Note: the PDK is modified. The flow below ran on IHP SG13G2 with a modified .lib file, in which the cells' delays, pin capacitances and power were randomly rescaled. The results are therefore not those of the original IHP SG13G2. The other PDK files (.lef, .gds, wire RC) are unchanged.

`src/rtl/mac_pkg.sv`:
```
// Shared definitions for the matrix-multiply issue block: FSM states and
// width helpers for addresses and the full-width product.
package mac_pkg;

    typedef enum logic [1:0] {
        ST_IDLE  = 2'd0,
        ST_ISSUE = 2'd1,
        ST_DRAIN = 2'd2,
        ST_DONE  = 2'd3
    } mac_state_t;

    localparam int DEF_DIM = 4;
    localparam int DEF_DW  = 32;

    // A bound of 1 still needs a one-bit address port.
    function automatic int addr_w(input int bound);
        return (bound > 1) ? $clog2(bound) : 1;
    endfunction

    function automatic int prod_w(input int dw);
        return 2 * dw;
    endfunction

endpackage

```
`src/rtl/mac_addr_counter.sv`:
```
// Nested i/j/k index counter: k innermost, then j, then i, each wrapping at
// its bound-1 and carrying outward. last flags the final (M-1,N-1,K-1) point.
module mac_addr_counter
    import mac_pkg::*;
#(
    parameter int M = 4,
    parameter int K = 4,
    parameter int N = 4
) (
    input  logic                 clk,
    input  logic                 resetn,
    input  logic                 enable,
    output logic [addr_w(M)-1:0] i,
    output logic [addr_w(N)-1:0] j,
    output logic [addr_w(K)-1:0] k,
    output logic                 last
);

    localparam int AW_M = addr_w(M);
    localparam int AW_N = addr_w(N);
    localparam int AW_K = addr_w(K);
    localparam logic LAST_AT_ZERO = ((M == 1) && (N == 1) && (K == 1)) ? 1'b1 : 1'b0;

    logic [AW_M-1:0] i_nxt_s;
    logic [AW_N-1:0] j_nxt_s;
    logic [AW_K-1:0] k_nxt_s;
    logic            last_nxt_s;
    logic            i_wrap_s;
    logic            j_wrap_s;
    logic            k_wrap_s;

    assign i_wrap_s = (i == AW_M'(M - 1));
    assign j_wrap_s = (j == AW_N'(N - 1));
    assign k_wrap_s = (k == AW_K'(K - 1));

    // Next-index computation with ripple carry k -> j -> i
    always_comb begin
        i_nxt_s = i;
        j_nxt_s = j;
        k_nxt_s = k;
        if (enable) begin
            if (k_wrap_s) begin
                k_nxt_s = {AW_K{1'b0}};
                if (j_wrap_s) begin
                    j_nxt_s = {AW_N{1'b0}};
                    if (i_wrap_s) begin
                        i_nxt_s = {AW_M{1'b0}};
                    end else begin
                        i_nxt_s = i + AW_M'(1);
                    end
                end else begin
                    j_nxt_s = j + AW_N'(1);
                end
            end else begin
                k_nxt_s = k + AW_K'(1);
            end
        end else begin
            k_nxt_s = k;
        end
        last_nxt_s = (i_nxt_s == AW_M'(M - 1)) && (j_nxt_s == AW_N'(N - 1)) &&
                     (k_nxt_s == AW_K'(K - 1));
    end

    // Index and last-point registers
    always_ff @(posedge clk or negedge resetn) begin
        if (!resetn) begin
            i    <= {AW_M{1'b0}};
            j    <= {AW_N{1'b0}};
            k    <= {AW_K{1'b0}};
            last <= LAST_AT_ZERO;
        end else begin
            i    <= i_nxt_s;
            j    <= j_nxt_s;
            k    <= k_nxt_s;
            last <= last_nxt_s;
        end
    end

endmodule

```
`src/rtl/mac_mult_issue.sv`:
```
// Issues A/B read addresses in (i,j,k) order and multiplies the returned
// elements; optional signed multiply selected by MAC_MULT_ISSUE_SIGNED_EN.
module mac_mult_issue
    import mac_pkg::*;
#(
    parameter int M                      = DEF_DIM,
    parameter int K                      = DEF_DIM,
    parameter int N                      = DEF_DIM,
    parameter int DATA_WIDTH_INIT_MATRIX = DEF_DW
) (
    input  logic                                  clk,
    input  logic                                  resetn,
    input  logic                                  start,
    input  logic                                  stall_in,
    output logic [addr_w(M)-1:0]                  row_addr_a,
    output logic [addr_w(K)-1:0]                  col_addr_a,
    output logic [addr_w(K)-1:0]                  row_addr_b,
    output logic [addr_w(N)-1:0]                  col_addr_b,
    input  logic [DATA_WIDTH_INIT_MATRIX-1:0]     data_in_a,
    input  logic [DATA_WIDTH_INIT_MATRIX-1:0]     data_in_b,
    output logic [prod_w(DATA_WIDTH_INIT_MATRIX)-1:0] product_reg,
    output logic [addr_w(M)-1:0]                  matrix_a_row_addr_counter_reg,
    output logic [addr_w(K)-1:0]                  matrix_a_col_addr_counter_reg,
    output logic [addr_w(K)-1:0]                  matrix_b_row_addr_counter_reg,
    output logic [addr_w(N)-1:0]                  matrix_b_col_addr_counter_reg,
    output logic                                  mult_done_reg,
    output logic                                  busy,
    output logic                                  done
);

    localparam int DW   = DATA_WIDTH_INIT_MATRIX;
    localparam int PW   = prod_w(DW);
    localparam int AW_M = addr_w(M);
    localparam int AW_N = addr_w(N);
    localparam int AW_K = addr_w(K);

    mac_state_t      state_r;
    logic [AW_M-1:0] cnt_i_s;
    logic [AW_N-1:0] cnt_j_s;
    logic [AW_K-1:0] cnt_k_s;
    logic            cnt_last_s;
    logic            issue_s;

    logic            v0_r;
    logic            v1_r;
    logic [AW_M-1:0] t1_i_r;
    logic [AW_K-1:0] t1_ka_r;
    logic [AW_K-1:0] t1_kb_r;
    logic [AW_N-1:0] t1_j_r;

    logic            hold_vld_r;
    logic [DW-1:0]   hold_a_r;
    logic [DW-1:0]   hold_b_r;
    logic [DW-1:0]   op_a_s;
    logic [DW-1:0]   op_b_s;
    logic [PW-1:0]   ext_a_s;
    logic [PW-1:0]   ext_b_s;
    logic [PW-1:0]   prod_s;

    assign issue_s = (state_r == ST_ISSUE) && !stall_in;

    mac_addr_counter #(
        .M (M),
        .K (K),
        .N (N)
    ) u_cnt (
        .clk    (clk),
        .resetn (resetn),
        .enable (issue_s),
        .i      (cnt_i_s),
        .j      (cnt_j_s),
        .k      (cnt_k_s),
        .last   (cnt_last_s)
    );

    // Pass sequencing with registered busy/done
    always_ff @(posedge clk or negedge resetn) begin
        if (!resetn) begin
            state_r <= ST_IDLE;
            busy    <= 1'b0;
            done    <= 1'b0;
        end else begin
            case (state_r)
                ST_IDLE: begin
                    done <= 1'b0;
                    if (start) begin
                        state_r <= ST_ISSUE;
                        busy    <= 1'b1;
                    end else begin
                        busy    <= 1'b0;
                    end
                end
                ST_ISSUE: begin
                    busy <= 1'b1;
                    done <= 1'b0;
                    if (issue_s && cnt_last_s) begin
                        state_r <= ST_DRAIN;
                    end else begin
                        state_r <= ST_ISSUE;
                    end
                end
                ST_DRAIN: begin
                    if (!stall_in && !v0_r && !v1_r) begin
                        state_r <= ST_DONE;
                        busy    <= 1'b0;
                        done    <= 1'b1;
                    end else begin
                        busy    <= 1'b1;
                        done    <= 1'b0;
                    end
                end
                ST_DONE: begin
                    state_r <= ST_IDLE;
                    busy    <= 1'b0;
                    done    <= 1'b0;
                end
                default: begin
                    state_r <= ST_IDLE;
                    busy    <= 1'b0;
                    done    <= 1'b0;
                end
            endcase
        end
    end

    // Address stage: addresses stay put whenever nothing new is issued
    always_ff @(posedge clk or negedge resetn) begin
        if (!resetn) begin
            row_addr_a <= {AW_M{1'b0}};
            col_addr_a <= {AW_K{1'b0}};
            row_addr_b <= {AW_K{1'b0}};
            col_addr_b <= {AW_N{1'b0}};
            v0_r       <= 1'b0;
        end else if (issue_s) begin
            row_addr_a <= cnt_i_s;
            col_addr_a <= cnt_k_s;
            row_addr_b <= cnt_k_s;
            col_addr_b <= cnt_j_s;
            v0_r       <= 1'b1;
        end else if (!stall_in) begin
            v0_r       <= 1'b0;
        end else begin
            v0_r       <= v0_r;
        end
    end

    // Data stage: tags travel alongside the memory read latency
    always_ff @(posedge clk or negedge resetn) begin
        if (!resetn) begin
            v1_r    <= 1'b0;
            t1_i_r  <= {AW_M{1'b0}};
            t1_ka_r <= {AW_K{1'b0}};
            t1_kb_r <= {AW_K{1'b0}};
            t1_j_r  <= {AW_N{1'b0}};
        end else if (!stall_in) begin
            v1_r    <= v0_r;
            t1_i_r  <= row_addr_a;
            t1_ka_r <= col_addr_a;
            t1_kb_r <= row_addr_b;
            t1_j_r  <= col_addr_b;
        end else begin
            v1_r    <= v1_r;
        end
    end

    // On stall entry the memory starts returning the next address's data,
    // so the data belonging to the frozen data stage is captured here.
    always_ff @(posedge clk or negedge resetn) begin
        if (!resetn) begin
            hold_vld_r <= 1'b0;
            hold_a_r   <= {DW{1'b0}};
            hold_b_r   <= {DW{1'b0}};
        end else if (stall_in && !hold_vld_r) begin
            hold_vld_r <= 1'b1;
            hold_a_r   <= data_in_a;
            hold_b_r   <= data_in_b;
        end else if (!stall_in) begin
            hold_vld_r <= 1'b0;
        end else begin
            hold_vld_r <= hold_vld_r;
        end
    end

    // Operand select and full-width multiply
    always_comb begin
        if (hold_vld_r) begin
            op_a_s = hold_a_r;
            op_b_s = hold_b_r;
        end else begin
            op_a_s = data_in_a;
            op_b_s = data_in_b;
        end
`ifdef MAC_MULT_ISSUE_SIGNED_EN
        ext_a_s = {{DW{op_a_s[DW-1]}}, op_a_s};
        ext_b_s = {{DW{op_b_s[DW-1]}}, op_b_s};
`else
        ext_a_s = {{DW{1'b0}}, op_a_s};
        ext_b_s = {{DW{1'b0}}, op_b_s};
`endif
        prod_s = ext_a_s * ext_b_s;
    end

    // Product stage: product and tags change only with a valid product
    always_ff @(posedge clk or negedge resetn) begin
        if (!resetn) begin
            product_reg                   <= {PW{1'b0}};
            matrix_a_row_addr_counter_reg <= {AW_M{1'b0}};
            matrix_a_col_addr_counter_reg <= {AW_K{1'b0}};
            matrix_b_row_addr_counter_reg <= {AW_K{1'b0}};
            matrix_b_col_addr_counter_reg <= {AW_N{1'b0}};
            mult_done_reg                 <= 1'b0;
        end else if (!stall_in) begin
            mult_done_reg <= v1_r;
            if (v1_r) begin
                product_reg                   <= prod_s;
                matrix_a_row_addr_counter_reg <= t1_i_r;
                matrix_a_col_addr_counter_reg <= t1_ka_r;
                matrix_b_row_addr_counter_reg <= t1_kb_r;
                matrix_b_col_addr_counter_reg <= t1_j_r;
            end else begin
                product_reg <= product_reg;
            end
        end else begin
            mult_done_reg <= mult_done_reg;
        end
    end

endmodule

```
`config.mk`:
```
export PLATFORM = ihp-sg13g2
export DESIGN_NAME = mac_mult_issue
export DESIGN_NICKNAME = d
export VERILOG_FILES = /design/src/rtl/mac_pkg.sv /design/src/rtl/mac_addr_counter.sv /design/src/rtl/mac_mult_issue.sv
export SDC_FILE = /design/constraint.sdc
export NUM_CORES = 2
export LEC_CHECK = 0
export BUFFER_PORTS_ARGS = -buffer_cell sg13g2_buf_2
export CAP_MARGIN = 20
export CORE_ASPECT_RATIO = 0.75
export CORE_MARGIN = 35
export CORE_UTILIZATION = 50
export DETAILED_ROUTE_END_ITERATION = 6
export HOLD_SLACK_MARGIN = 0.02
export LIB_FILES = /design/modified/sg13g2_stdcell_typ_1p20V_25C.lib
export PLACE_DENSITY = 0.68
export SLEW_MARGIN = 20
export SYNTH_ARGS = -nofsm -noshare
export SYNTH_HDL_FRONTEND = slang
export SYNTH_SLANG_ARGS = --single-unit
export TNS_END_PERCENT = 50
```
`constraint.sdc`:
```
create_clock -name clk -period 4.63 [get_ports clk]
set_clock_uncertainty 0.2 [all_clocks]
set_input_delay 0.463 -clock clk [delete_from_list [all_inputs] [get_ports clk]]
set_output_delay 0.463 -clock clk [all_outputs]
set_load 0.02 [all_outputs]
```
`ihp-sg13g2_excerpts/config.mk`:
```
# From ihp-sg13g2/config.mk (excerpt)
# A value set with ?= is a default, which the design's own settings replace.
export DONT_USE_CELLS += \
sg13g2_lgcp_1 \
sg13g2_sighold \
sg13g2_slgcp_1 \
sg13g2_dfrbp_2
export CORE_MARGIN ?= 17.5
export PLACE_DENSITY ?= 0.65
export MIN_ROUTING_LAYER    ?= Metal2
export MAX_ROUTING_LAYER    ?= Metal5
```
`ihp-sg13g2_excerpts/tech.lef`:
```
# From ihp-sg13g2/lef/sg13g2_tech.lef (excerpt)
LAYER Metal2
  TYPE ROUTING ;
  DIRECTION VERTICAL ;
  PITCH 0.48 ;
  WIDTH 0.20 ;
END Metal2
LAYER Metal3
  TYPE ROUTING ;
  DIRECTION HORIZONTAL ;
  PITCH 0.42 ;
  WIDTH 0.20 ;
END Metal3
LAYER Metal4
  TYPE ROUTING ;
  DIRECTION VERTICAL ;
  PITCH 0.48 ;
  WIDTH 0.20 ;
END Metal4
LAYER Metal5
  TYPE ROUTING ;
  DIRECTION HORIZONTAL ;
  PITCH 0.42 ;
  WIDTH 0.20 ;
END Metal5
# From ihp-sg13g2/lef/sg13g2_stdcell.lef (excerpt)
SITE CoreSite
  CLASS CORE ;
  SIZE 0.48 BY 3.78 ;
END CoreSite
```
`ihp-sg13g2_excerpts/setRC.tcl`:
```
# From ihp-sg13g2/setRC.tcl (excerpt)
# Resistance in kohm and capacitance in pF, per um of wire. Final timing uses extracted values instead.
set_layer_rc -layer Metal2 -resistance 2.53519E-03 -capacitance 1.69121E-04
set_layer_rc -layer Metal3 -resistance 1.54329E-03 -capacitance 1.82832E-04
set_layer_rc -layer Metal4 -resistance 6.31424E-04 -capacitance 1.66454E-04
set_layer_rc -layer Metal5 -resistance 6.84051E-04 -capacitance 8.57431E-05
set_wire_rc -signal -resistance 2.07259E-03 -capacitance 1.73072E-04
set_wire_rc -clock -resistance 2.48603E-03 -capacitance 1.44812E-04
```
`ihp-sg13g2_excerpts/modified/cells.lib`:
```
/* modified .lib (not the original values) */
/* Excerpt of the modified library that the flow read. It holds, for a selection of cell families,
   the type with the most total area after synthesis. Some cells of the worst setup path after
   synthesis are included. Some of that path's arcs have their delay table, with only the index
   points near the path's slews and loads. Where several tables fit an arc's edges, the slowest sets
   its delay; tables that set no delay on this path are left out. Further tables are examples, with
   their first few index points only. Everything else is left out. */
/* /design/modified/sg13g2_stdcell_typ_1p20V_25C.lib (modified) */
library (sg13g2_stdcell_typ_1p20V_25C) {
  delay_model : table_lookup;
  capacitive_load_unit (1,pf);
  leakage_power_unit : "1pW";
  time_unit : "1ns";
  voltage_unit : "1V";
  nom_voltage : 1.2;
  power_lut_template (POWER_7x7ds1) {
    variable_1 : input_transition_time;
    variable_2 : total_output_net_capacitance;
  }
  lu_table_template (TIMING_DELAY_7x7ds1) {
    variable_1 : input_net_transition;
    variable_2 : total_output_net_capacitance;
  }
  power_lut_template (passive_POWER_7x1ds1) {
    variable_1 : input_transition_time;
  }
  cell (sg13g2_a21oi_1) {
    area : 9.072;
    cell_leakage_power : 116.767;
    pin (Y) {
      direction : "output";
      function : "!((A1*A2)+B1)";
      max_capacitance : 0.3;
    }
    pin (A1) {
      direction : "input";
      capacitance : 0.00256183;
    }
    pin (A2) {
      direction : "input";
      capacitance : 0.00259207;
    }
    pin (B1) {
      direction : "input";
      capacitance : 0.00244655;
    }
  }
  cell (sg13g2_a22oi_1) {
    area : 10.8486;
    pin (Y) {
      direction : "output";
      function : "!((A1*A2)+(B1*B2))";
      max_capacitance : 0.3;
      timing () {
        related_pin : "B1";
        timing_sense : negative_unate;
        timing_type : combinational;
        when : "(A1 * !A2)";
        cell_fall (TIMING_DELAY_7x7ds1) {
          index_1 ("0.0186, 0.0966, 0.174");
          index_2 ("0.001, 0.0234, 0.039");
          values ( \
            "0.0286813, 0.0967418, 0.143403", \
            "0.0475039, 0.123936, 0.17114", \
            "0.0589472, 0.14699, 0.196398" \
          );
        }
      }
    }
    pin (A1) {
      direction : "input";
      capacitance : 0.00263807;
    }
    pin (A2) {
      direction : "input";
      capacitance : 0.00263134;
    }
    pin (B1) {
      direction : "input";
      capacitance : 0.00258219;
    }
    pin (B2) {
      direction : "input";
      capacitance : 0.00256308;
    }
  }
  cell (sg13g2_and2_1) {
    area : 9.072;
    cell_leakage_power : 101.831;
    pin (X) {
      direction : "output";
      function : "(A*B)";
      max_capacitance : 0.3;
    }
    pin (A) {
      direction : "input";
      capacitance : 0.00239001;
    }
    pin (B) {
      direction : "input";
      capacitance : 0.00238395;
    }
  }
  cell (sg13g2_and4_1) {
    area : 14.5152;
    pin (X) {
      direction : "output";
      function : "(A*B*C*D)";
      max_capacitance : 0.3;
      timing () {
        related_pin : "B";
        timing_sense : positive_unate;
        timing_type : combinational;
        cell_fall (TIMING_DELAY_7x7ds1) {
          index_1 ("0.0186, 0.0966, 0.174");
          index_2 ("0.001, 0.0234, 0.039");
          values ( \
            "0.0566021, 0.103897, 0.132557", \
            "0.0873554, 0.135488, 0.164306", \
            "0.107791, 0.15732, 0.186192" \
          );
        }
      }
    }
    pin (A) {
      direction : "input";
      capacitance : 0.00222758;
    }
    pin (B) {
      direction : "input";
      capacitance : 0.00234604;
    }
    pin (C) {
      direction : "input";
      capacitance : 0.00234172;
    }
    pin (D) {
      direction : "input";
      capacitance : 0.0023492;
    }
  }
  cell (sg13g2_buf_1) {
    area : 7.2576;
    cell_leakage_power : 84.9441;
    pin (X) {
      direction : "output";
      function : "A";
      max_capacitance : 0.3;
    }
    pin (A) {
      direction : "input";
      capacitance : 0.00151647;
    }
  }
  cell (sg13g2_buf_2) {
    area : 9.072;
    pin (X) {
      direction : "output";
      function : "A";
      max_capacitance : 0.6;
      timing () {
        related_pin : "A";
        timing_sense : positive_unate;
        timing_type : combinational;
        cell_fall (TIMING_DELAY_7x7ds1) {
          index_1 ("0.0186, 0.0966");
          index_2 ("0.001, 0.0468, 0.078");
          values ( \
            "0.0506696, 0.101731, 0.130896", \
            "0.0807828, 0.132924, 0.162159" \
          );
        }
      }
    }
    pin (A) {
      direction : "input";
      capacitance : 0.0017549;
    }
  }
  cell (sg13g2_dfrbpq_1) {
    area : 48.9888;
    cell_leakage_power : 439.044;
    pin (Q) {
      direction : "output";
      function : "IQ";
      max_capacitance : 0.3;
      timing () {
        related_pin : "CLK";
        timing_sense : non_unate;
        timing_type : rising_edge;
        cell_rise (TIMING_DELAY_7x7ds1) {
          index_1 ("0.0186, 0.0966, 0.174");
          index_2 ("0.001, 0.0234");
          values ( \
            "0.168817, 0.23928", \
            "0.209394, 0.280478", \
            "0.237116, 0.30807" \
          );
        }
      }
    }
    pin (CLK) {
      direction : "input";
      capacitance : 0.00188338;
      internal_power () {
        rise_power (passive_POWER_7x1ds1) {
          index_1 ("0.0186, 0.0966, 0.174");
          values ( \
            "0.0149132, 0.0143917, 0.0144273" \
          );
        }
      }
    }
    pin (D) {
      direction : "input";
      capacitance : 0.000965342;
    }
    pin (RESET_B) {
      direction : "input";
      capacitance : 0.00345893;
    }
    ff (IQ,IQN) {
      clear : "RESET_B'";
      clocked_on : "CLK";
      next_state : "D";
    }
  }
  cell (sg13g2_inv_1) {
    area : 5.4432;
    cell_leakage_power : 95.7649;
    pin (Y) {
      direction : "output";
      function : "!(A)";
      max_capacitance : 0.3;
      timing () {
        related_pin : "A";
        timing_sense : negative_unate;
        timing_type : combinational;
        cell_rise (TIMING_DELAY_7x7ds1) {
          index_1 ("0.0186, 0.0966");
          index_2 ("0.001, 0.0234, 0.039");
          values ( \
            "0.0207703, 0.0857459, 0.129418", \
            "0.0402317, 0.128653, 0.174065" \
          );
        }
      }
    }
    pin (A) {
      direction : "input";
      capacitance : 0.0029248;
    }
  }
  cell (sg13g2_mux2_1) {
    area : 18.144;
    cell_leakage_power : 381.825;
    pin (X) {
      direction : "output";
      function : "(!S*A0)+(S*A1)";
      max_capacitance : 0.3;
      timing () {
        related_pin : "A0";
        timing_sense : positive_unate;
        timing_type : combinational;
        cell_rise (TIMING_DELAY_7x7ds1) {
          index_1 ("0.0186, 0.0966");
          index_2 ("0.001, 0.0234");
          values ( \
            "0.0598771, 0.1134", \
            "0.0867929, 0.140568" \
          );
        }
      }
    }
    pin (A0) {
      direction : "input";
      capacitance : 0.00264152;
    }
    pin (A1) {
      direction : "input";
      capacitance : 0.00274038;
    }
    pin (S) {
      direction : "input";
      capacitance : 0.00479779;
    }
  }
  cell (sg13g2_nand2_1) {
    area : 7.2576;
    cell_leakage_power : 69.0588;
    pin (Y) {
      direction : "output";
      function : "!(A*B)";
      max_capacitance : 0.3;
      timing () {
        related_pin : "A";
        timing_sense : negative_unate;
        timing_type : combinational;
        cell_rise (TIMING_DELAY_7x7ds1) {
          index_1 ("0.0186, 0.0966");
          index_2 ("0.001, 0.0234");
          values ( \
            "0.0195375, 0.0746999", \
            "0.0375868, 0.111381" \
          );
        }
      }
      internal_power () {
        related_pin : "B";
        rise_power (POWER_7x7ds1) {
          index_1 ("0.0186, 0.0966");
          index_2 ("0.001, 0.0234, 0.039");
          values ( \
            "0.00218669, 0.00235208, 0.00232441", \
            "0.00201568, 0.00219948, 0.00220531" \
          );
        }
      }
    }
    pin (A) {
      direction : "input";
      capacitance : 0.00213559;
    }
    pin (B) {
      direction : "input";
      capacitance : 0.00220381;
    }
  }
  cell (sg13g2_nor2_1) {
    area : 7.2576;
    cell_leakage_power : 122.727;
    pin (Y) {
      direction : "output";
      function : "!(A+B)";
      max_capacitance : 0.3;
    }
    pin (A) {
      direction : "input";
      capacitance : 0.0022501;
    }
    pin (B) {
      direction : "input";
      capacitance : 0.0021601;
    }
  }
  cell (sg13g2_nor2b_1) {
    area : 9.072;
    pin (Y) {
      direction : "output";
      function : "!(A+!B_N)";
      max_capacitance : 0.3;
      timing () {
        related_pin : "B_N";
        timing_sense : positive_unate;
        timing_type : combinational;
        cell_rise (TIMING_DELAY_7x7ds1) {
          index_1 ("0.0186, 0.0966");
          index_2 ("0.001, 0.0234");
          values ( \
            "0.0632637, 0.178815", \
            "0.0927775, 0.208547" \
          );
        }
      }
    }
    pin (A) {
      direction : "input";
      capacitance : 0.00216338;
    }
    pin (B_N) {
      direction : "input";
      capacitance : 0.00167679;
    }
  }
  cell (sg13g2_o21ai_1) {
    area : 9.072;
    cell_leakage_power : 112.71;
    pin (Y) {
      direction : "output";
      function : "!((A1+A2)*B1)";
      max_capacitance : 0.3;
      timing () {
        related_pin : "A1";
        timing_sense : negative_unate;
        timing_type : combinational;
        cell_fall (TIMING_DELAY_7x7ds1) {
          index_1 ("0.0186, 0.0966");
          index_2 ("0.001, 0.0234");
          values ( \
            "0.0537575, 0.164005", \
            "0.0849262, 0.204804" \
          );
        }
      }
    }
    pin (A1) {
      direction : "input";
      capacitance : 0.0030344;
    }
    pin (A2) {
      direction : "input";
      capacitance : 0.00300654;
    }
    pin (B1) {
      direction : "input";
      capacitance : 0.00288867;
    }
  }
  cell (sg13g2_or2_1) {
    area : 9.072;
    cell_leakage_power : 143.619;
    pin (X) {
      direction : "output";
      function : "(A+B)";
      max_capacitance : 0.3;
      timing () {
        related_pin : "A";
        timing_sense : positive_unate;
        timing_type : combinational;
        cell_fall (TIMING_DELAY_7x7ds1) {
          index_1 ("0.0186, 0.0966, 0.174");
          index_2 ("0.001, 0.0234, 0.039");
          values ( \
            "0.102928, 0.174687, 0.214678", \
            "0.135518, 0.208189, 0.248216", \
            "0.15828, 0.23282, 0.273154" \
          );
        }
      }
    }
    pin (A) {
      direction : "input";
      capacitance : 0.00195031;
    }
    pin (B) {
      direction : "input";
      capacitance : 0.00181472;
    }
  }
  cell (sg13g2_xnor2_1) {
    area : 14.5152;
    cell_leakage_power : 183.081;
    pin (Y) {
      direction : "output";
      function : "!(A^B)";
      max_capacitance : 0.3;
      timing () {
        related_pin : "B";
        timing_sense : positive_unate;
        timing_type : combinational;
        when : "A";
        cell_fall (TIMING_DELAY_7x7ds1) {
          index_1 ("0.0186, 0.0966");
          index_2 ("0.001, 0.0234, 0.039");
          values ( \
            "0.0496385, 0.112601, 0.1565", \
            "0.071731, 0.136358, 0.180409" \
          );
        }
      }
      internal_power () {
        related_pin : "B";
        rise_power (POWER_7x7ds1) {
          index_1 ("0.0186, 0.0966, 0.174");
          index_2 ("0.001, 0.0234");
          values ( \
            "0.0093865, 0.00934749", \
            "0.00898861, 0.00917464", \
            "0.0089952, 0.00919109" \
          );
        }
      }
    }
    pin (A) {
      direction : "input";
      capacitance : 0.00427256;
    }
    pin (B) {
      direction : "input";
      capacitance : 0.00386712;
    }
  }
}
```
# results with the modified .lib
# Yosys cells after proc, flatten, opt, wreduce, memory -nomap -nowiden
# Index checks and enable logic that the tools add are counted.
# classes
add_sub_neg	3
n_mul	1
n_eq_ne	13
muxes	23
bitwise	1
n_reduce_logical	15
# op_table
op	n
$mul 32x32->64	1
$mux 32	2
$mux 2	12
$eq 2x2->1 const B	8
$pmux 2 s4	1
$logic_and 1x1->1	7
$add 2x1->2 const B	3
$mux 1	6
$logic_not 1->1	4
$ne 2x1->1 const B	2
$ne 2x2->1 const B	2
$pmux 1 s4	1
$reduce_and 2->1	2
$reduce_or 3->1	1
$eq 2x1->1 const B	1
$logic_not 2->1	1
$pmux 1 s2	1
$not 1->1	1
# totals
reg_bits	161
in_bits	68
wordCells	79

# Longest topological paths before layout
# logic_depth
depth_word	8
depth_mapped	54
depth_no_buf	35

# Modules after synthesis
# Synthesis repeated with hierarchy kept, for this count alone.
# hier_totals
cells_unflattened	9521
area_unflattened_um2	104932.1
# modules_own_cells
module	instances	cells_each	area_each_um2	seq_area_each_um2
mac_mult_issue	1	9499	104425.9	7544.3
mac_addr_counter	1	22	506.2	342.9

# Least setup slack after synthesis
# Ideal clock, no wire load.
# synth_timing
path_type	input-to-reg
from	in data_in_a[6]
to	reg product_reg[60]
setup_time_ns	0.140
arrival_ns	4.221
setup_slack_ns	0.070
cell_stages	48
path_buffers	13
cell_sequence	buf_2 > nor2b_1 > buf_2 > a22oi_1 > or3_1 > buf_1 > and4_1 > or2_1 > xnor2_1 > or2_1 > buf_2 > or3_1 > mux2_1 > buf_2 > and3_1 > buf_2 > or2_1 > xor2_1 > (+12 left out) > a21o_2 > buf_8 > a221oi_1 > buf_4 > o21ai_1 > buf_2 > a22oi_1 > o21ai_1 > a21oi_2 > o21ai_1 > buf_2 > a22oi_1 > nor3_2 > o21ai_1 > and2_2 > o21ai_1 > xnor2_1 > o21ai_1
# synth_via
elab_chain_cells	2
# synth_lines
element	line	source
from (decl)	mac_mult_issue.sv:19	input logic [DATA_WIDTH_INIT_MATRIX-1:0] data_in_a,
$mux 32	mac_mult_issue.sv:186	if (hold_vld_r) begin
$mul 32x32->64	mac_mult_issue.sv:200	prod_s = ext_a_s * ext_b_s;
to (signal assigned)	mac_mult_issue.sv:206	product_reg <= {PW{1'b0}};
to (signal assigned)	mac_mult_issue.sv:215	product_reg <= prod_s;
to (signal assigned)	mac_mult_issue.sv:221	product_reg <= product_reg;
to (decl)	mac_mult_issue.sv:21	output logic [prod_w(DATA_WIDTH_INIT_MATRIX)-1:0] product_reg,
# No other way between the ends.
# A chain may end at the register's enable or synchronous reset.

# Worst setup path in the final report
# layout_timing
from	reg hold_vld_r
to	reg product_reg[50]
# layout_via
elab_chain_cells	2
elab_cells_between_ends	3
# layout_lines
element	line	source
from (decl)	mac_mult_issue.sv:51	logic hold_vld_r;
from (signal assigned)	mac_mult_issue.sv:180	hold_vld_r <= hold_vld_r;
$mux 32	mac_mult_issue.sv:186	
$mul 32x32->64 (*)	mac_mult_issue.sv:200	
# Every way passes the cells marked *; elsewhere a longest branch is shown, timed or not.

# Cells and area after synthesis, for the excerpt's cell types
# synth_cell_usage
cell	n	area_um2
xnor2_1	1347	19552.0
nand2_1	1425	10342.1
dfrbpq_1	161	7887.2
o21ai_1	743	6740.5
buf_1	754	5472.2
a21oi_1	560	5080.3
nor2_1	545	3955.4
buf_2	344	3120.8
mux2_1	163	2957.5
a22oi_1	269	2918.3
and2_1	289	2621.8
or2_1	179	1623.9
nor2b_1	161	1460.6
inv_1	136	740.3
and4_1	22	319.3
types not in the excerpt (29)	2316	31064.3
total	9414	105856.4

# Slew, load and delay along the worst setup path after synthesis
# Ideal clock, no wire load.
# synth_path_start
path_type	input-to-reg
input_arrival_ns	0.4630
# synth_arcs
cell	arc	edge_in_out	input_slew_ns	load_cap_pF	arc_delay_ns	t_out_ns
buf_2	A->X	rise->rise	0.0000	0.0234	0.0675	0.5305
nor2b_1	B_N->Y	rise->rise	0.0481	0.0018	0.0785	0.6090
buf_2	A->X	rise->rise	0.0303	0.0159	0.0702	0.6792
a22oi_1	B1->Y	rise->fall	0.0368	0.0048	0.0451	0.7243
or3_1	A->X	fall->fall	0.0424	0.0015	0.1586	0.8828
buf_1	A->X	fall->fall	0.0334	0.0096	0.0667	0.9495
and4_1	B->X	fall->fall	0.0332	0.0020	0.0644	1.0139
or2_1	A->X	fall->fall	0.0182	0.0038	0.1119	1.1258
xnor2_1	B->Y	fall->fall	0.0342	0.0095	0.0780	1.2038
or2_1	B->X	fall->fall	0.0526	0.0017	0.1133	1.3170
buf_2	A->X	fall->fall	0.0277	0.0132	0.0678	1.3848
or3_1	C->X	fall->fall	0.0279	0.0027	0.1351	1.5200
(+24 left out)	-	-	-	-	-	-
a22oi_1	B1->Y	fall->rise	0.0230	0.0073	0.0700	3.4645
o21ai_1	B1->Y	rise->fall	0.0736	0.0051	0.0753	3.5398
a21oi_2	A2->Y	fall->rise	0.0594	0.0053	0.0573	3.5970
o21ai_1	A1->Y	rise->fall	0.0375	0.0017	0.0650	3.6620
buf_2	A->X	fall->fall	0.0382	0.0098	0.0681	3.7301
a22oi_1	A1->Y	fall->rise	0.0241	0.0059	0.0620	3.7920
nor3_2	A->Y	rise->fall	0.0677	0.0030	0.0424	3.8344
o21ai_1	A1->Y	fall->rise	0.0264	0.0024	0.0927	3.9270
and2_2	B->X	rise->rise	0.0728	0.0057	0.0966	4.0236
o21ai_1	A2->Y	rise->fall	0.0262	0.0038	0.0624	4.0860
xnor2_1	B->Y	fall->fall	0.0499	0.0028	0.0637	4.1497
o21ai_1	A2->Y	fall->rise	0.0271	0.0010	0.0712	4.2210
# synth_capture
arrival_ns	4.2210
required_time_ns	4.2905
setup_slack_ns	0.0695

# results with the modified .lib
==> impl_metrics.py <==
metrics = {
    "run_status": {
        "outcome": "complete, but fails checks",
        "violations": "fanout limit, setup timing",
    },
    "layout": {
        "area_grow_syn2layout_pct": 18.0,
        "design.final.nets": 12200,
        "multiInputGateArea_sq_mm": 0.0816,
        "largest_register_ffs": 64,
        "regArea_sq_mm": 0.00789,
        "fillCellCount": 12100,
        "drive_above_1_share_pct": 8.29,
        "instances_no_fill": 12200,
        "finalInstanceArea_sq_mm": 0.125,
    },
    "detailed_routing": {
        "drcViolationCount": 0,
        "detailroute.via_count": 72600,
        "drt_pre_antenna_iters": 5,
        "vias_per_cell": 5.96,
        "detail-route-antenna-nets": 0,
        "totalWireLength_mm": 302,
        "drt_first_iter_violations": 5494,
        "drt-wirelength-per-cell_microns": 24.8,
    },
    "critical_path": {
        "cp_slowest_stage_delay_ps": 240,
        "path_class": "reg -> reg",
        "critical_path_arrival_ps": 5250,
        "r2r_slack_ps": -710,
        "cp_common_cell": "sg13g2_buf_1",
        "critPathSlowestCell": "sg13g2_o21ai_1",
        "timing.rr.start": "hold_vld_r",
        "critPathCaptureType": "flip-flop",
        "startpoint_kind_of_the_worst_setup_timing_path": "flip-flop",
        "cp_max_fo": 8,
        "rr_worst_depth": 54,
        "crit-reg2reg-capture": "product_reg[50]",
        "critical_path_required_ps": 4550,
    },
    "die": {
        "core_area_sq_mm": 0.209,
        "ioPinCount": 151,
        "die_height_microns": 468,
        "die_width_microns": 601,
        "die_area_sq_mm": 0.282,
        "placementRows": 104,
        "tap_cells": 0,
        "initial_core_util_pct": 50.7,
    },
    "clock_network": {
        "cts_sinks": 161,
        "clock_tree.root_cell": "sg13g2_buf_16",
        "cts-buffers-inserted": 49,
        "cts-htree-levels": 5,
        "clk_latency_ps": 260,
        "tritoncts_clock_tree": "done",
        "clkSlewWorstSetupHoldPaths_ps": 20,
        "cts_buffer_depth": 3,
    },
    "timing": {
        "final.period_utilization_pct": 115,
        "timing.hold.ws_ps": 82.9,
        "finalWorstPathRequiredPeriod_ps": 5340,
        "fanout_violations": 2,
        "tightest_slew_ps": 840,
        "clock.fmax_mhz": 187,
        "maxSlewViolCount": 0,
        "fin_ws_ps": -709,
        "setup_tns_after_final_layout_ps": -7810,
        "finalSetupViolations": 17,
        "maxSlewHeadroom_pct": 66.5,
        "finalHoldViolations": 0,
        "setup_repair_after_global_routing_missed_its_margin": "true",
    },
    "min_path": {
        "hold-path-endpoint": "product_reg[27]",
        "holdCritStartpoint": "product_reg[27]",
        "hold_path.class": "reg -> reg",
        "hold-path-cell-count": 2,
    },
    "yosys": {
        "synth_nets": 9482,
        "synthesis.area_per_instance_sq_um": 11.2,
        "syn-cell-area_sq_mm": 0.106,
        "yosys_register_bits": 161,
        "netlist-cell-type-count": 44,
        "yosysWarnings": 1,
        "synth_cells": 9414,
        "seq_area_frac_synth_pct": 7.45,
        "postSynth.topFlopCell": "sg13g2_dfrbpq_1",
    },
    "placed_design": {
        "port_buffers": 150,
        "post_dp_cell_area_sq_mm": 0.120,
        "detailedPlacementHpwl_mm": 259,
        "gp_congestion": 0.578,
        "placedCellCount": 11900,
    },
    "global_routing": {
        "most_crowded_layer_after_global_routing": "Metal2",
        "grt_overflow_total": 0,
        "grt_util_metal4_pct": 1.19,
        "antenna_found_initial": 2,
        "gr-usage-metal3_pct": 23.0,
        "first_global_vias": 67400,
        "metal2_layer_usage_reported_by_global_route_pct": 28.8,
        "grt_first_pass_wirelength_mm": 452,
        "grt_start_max_net_pins": 17,
        "grt_util_all_layers_pct": 13.2,
    },
    "job": {
        "cap_violations": 0,
    },
}
[per-layer routing]
layer	wire (microns)	up-vias	share of wire, %
Metal1	-	36300	-
Metal2	131000	32100	43
Metal3	140000	4002	46
Metal4	27300	194	9.0
Metal5	3560	-	1.2
[through the flow]
stage	utilization [%]	setup slack, ps
3_3_place_gp	57.5	-906
3_5_place_dp	57.5	-877
2_1_floorplan	-	69.5
5_1_grt	59.8	-1130
4_1_cts	59.6	-459
6_report	59.9	-709
[Yosys cell counts (all sizes together), types with 101 or more instances]
cell type,instances,area share [%]
nand2b,160,1.4
and2,290,2.5
or2,179,1.5
nand4,188,1.9
inv,138,0.72
dfrbpq,161,7.5
o21ai,743,6.4
nor2,551,3.8
mux2,165,2.8
buf,1462,15
nor3,105,0.95
nand2,1437,9.9
and3,116,1.4
nand3,228,2.0
xnor2,1347,18
a22oi,269,2.8
nor2b,169,1.5
a221oi,101,1.4
a21o,316,3.8
a21oi,577,5.0
xor2,488,6.7
[area by class of cell]
class	instances	share of cell area (%)
multi-input cells	7651	65.3
repair buffers	4175	25.9
flip-flops and latches	161	6.31
clock buffers	50	1.79
inverters	138	0.607
diodes	6	0.0261
[layout by cell type, fill, tap and decap left out, drive strengths merged]
master	Yosys	routed
a21oi	577	577
nor3	105	105
nand3b	90	90
or2	179	179
nor2b	169	169
nand3	228	228
nor2	551	551
and4	22	22
a22oi	269	269
a21o	316	316
xnor2	1347	1347
dfrbpq	161	161
o21ai	743	743
nand4	188	188
nor4	34	34
and3	116	116
buf	1462	4225
nand2	1437	1437
and2	290	290
or3	70	70
nand2b	160	160
mux2	165	165
inv	138	138
antennanp	0	6
xor2	488	488
a221oi	101	101
or4	6	6
[cells by family (layout without fill, tap and decap cells)]
family / count (synthesis) / after routing / synth area share, %
and+or+nand+nor: 3645 / 3645 / 29.5
other: 0 / 6 / 0
muxes: 165 / 165 / 2.83
buffers and inverters: 1602 / 4363 / 15.8
xor gates and xnor gates: 1835 / 1835 / 25.2
DFF: 161 / 161 / 7.45
AOI/OAI and AO/OA: 2006 / 2006 / 19.3
[worst max path at each step]
stage,from,to,cells past startpoint
2_1_floorplan,data_in_a[6],product_reg[60],48
3_3_place_gp,data_in_b[11],product_reg[60],46
3_5_place_dp,data_in_b[4],product_reg[60],45
4_1_cts,hold_vld_r,product_reg[60],45
5_1_grt,hold_vld_r,product_reg[31],61
6_report,hold_vld_r,product_reg[50],54
[what timing repair did]
| item | CTS | global route |
|---|---|---|
| pin swaps | 186 | 89 |
| endpoints found under the setup margin | 22 | 27 |
| hold buffers | 0 | 0 |
| setup buffers | 165 | 88 |
| gates resized for setup | 189 | 49 |
[worst max-delay path, delay by kind of cell, from the launching register on]
family	cells	cell delay, ps
buffers and inverters	24	1680
xor gates and xnor gates	7	660
muxes	2	310
DFF	1	220
and+or+nand+nor	8	760
AOI/OAI and AO/OA	13	1330
Power is not shown: default switching activity piles up to over one toggle a cycle in this logic, so the estimate is an artifact.
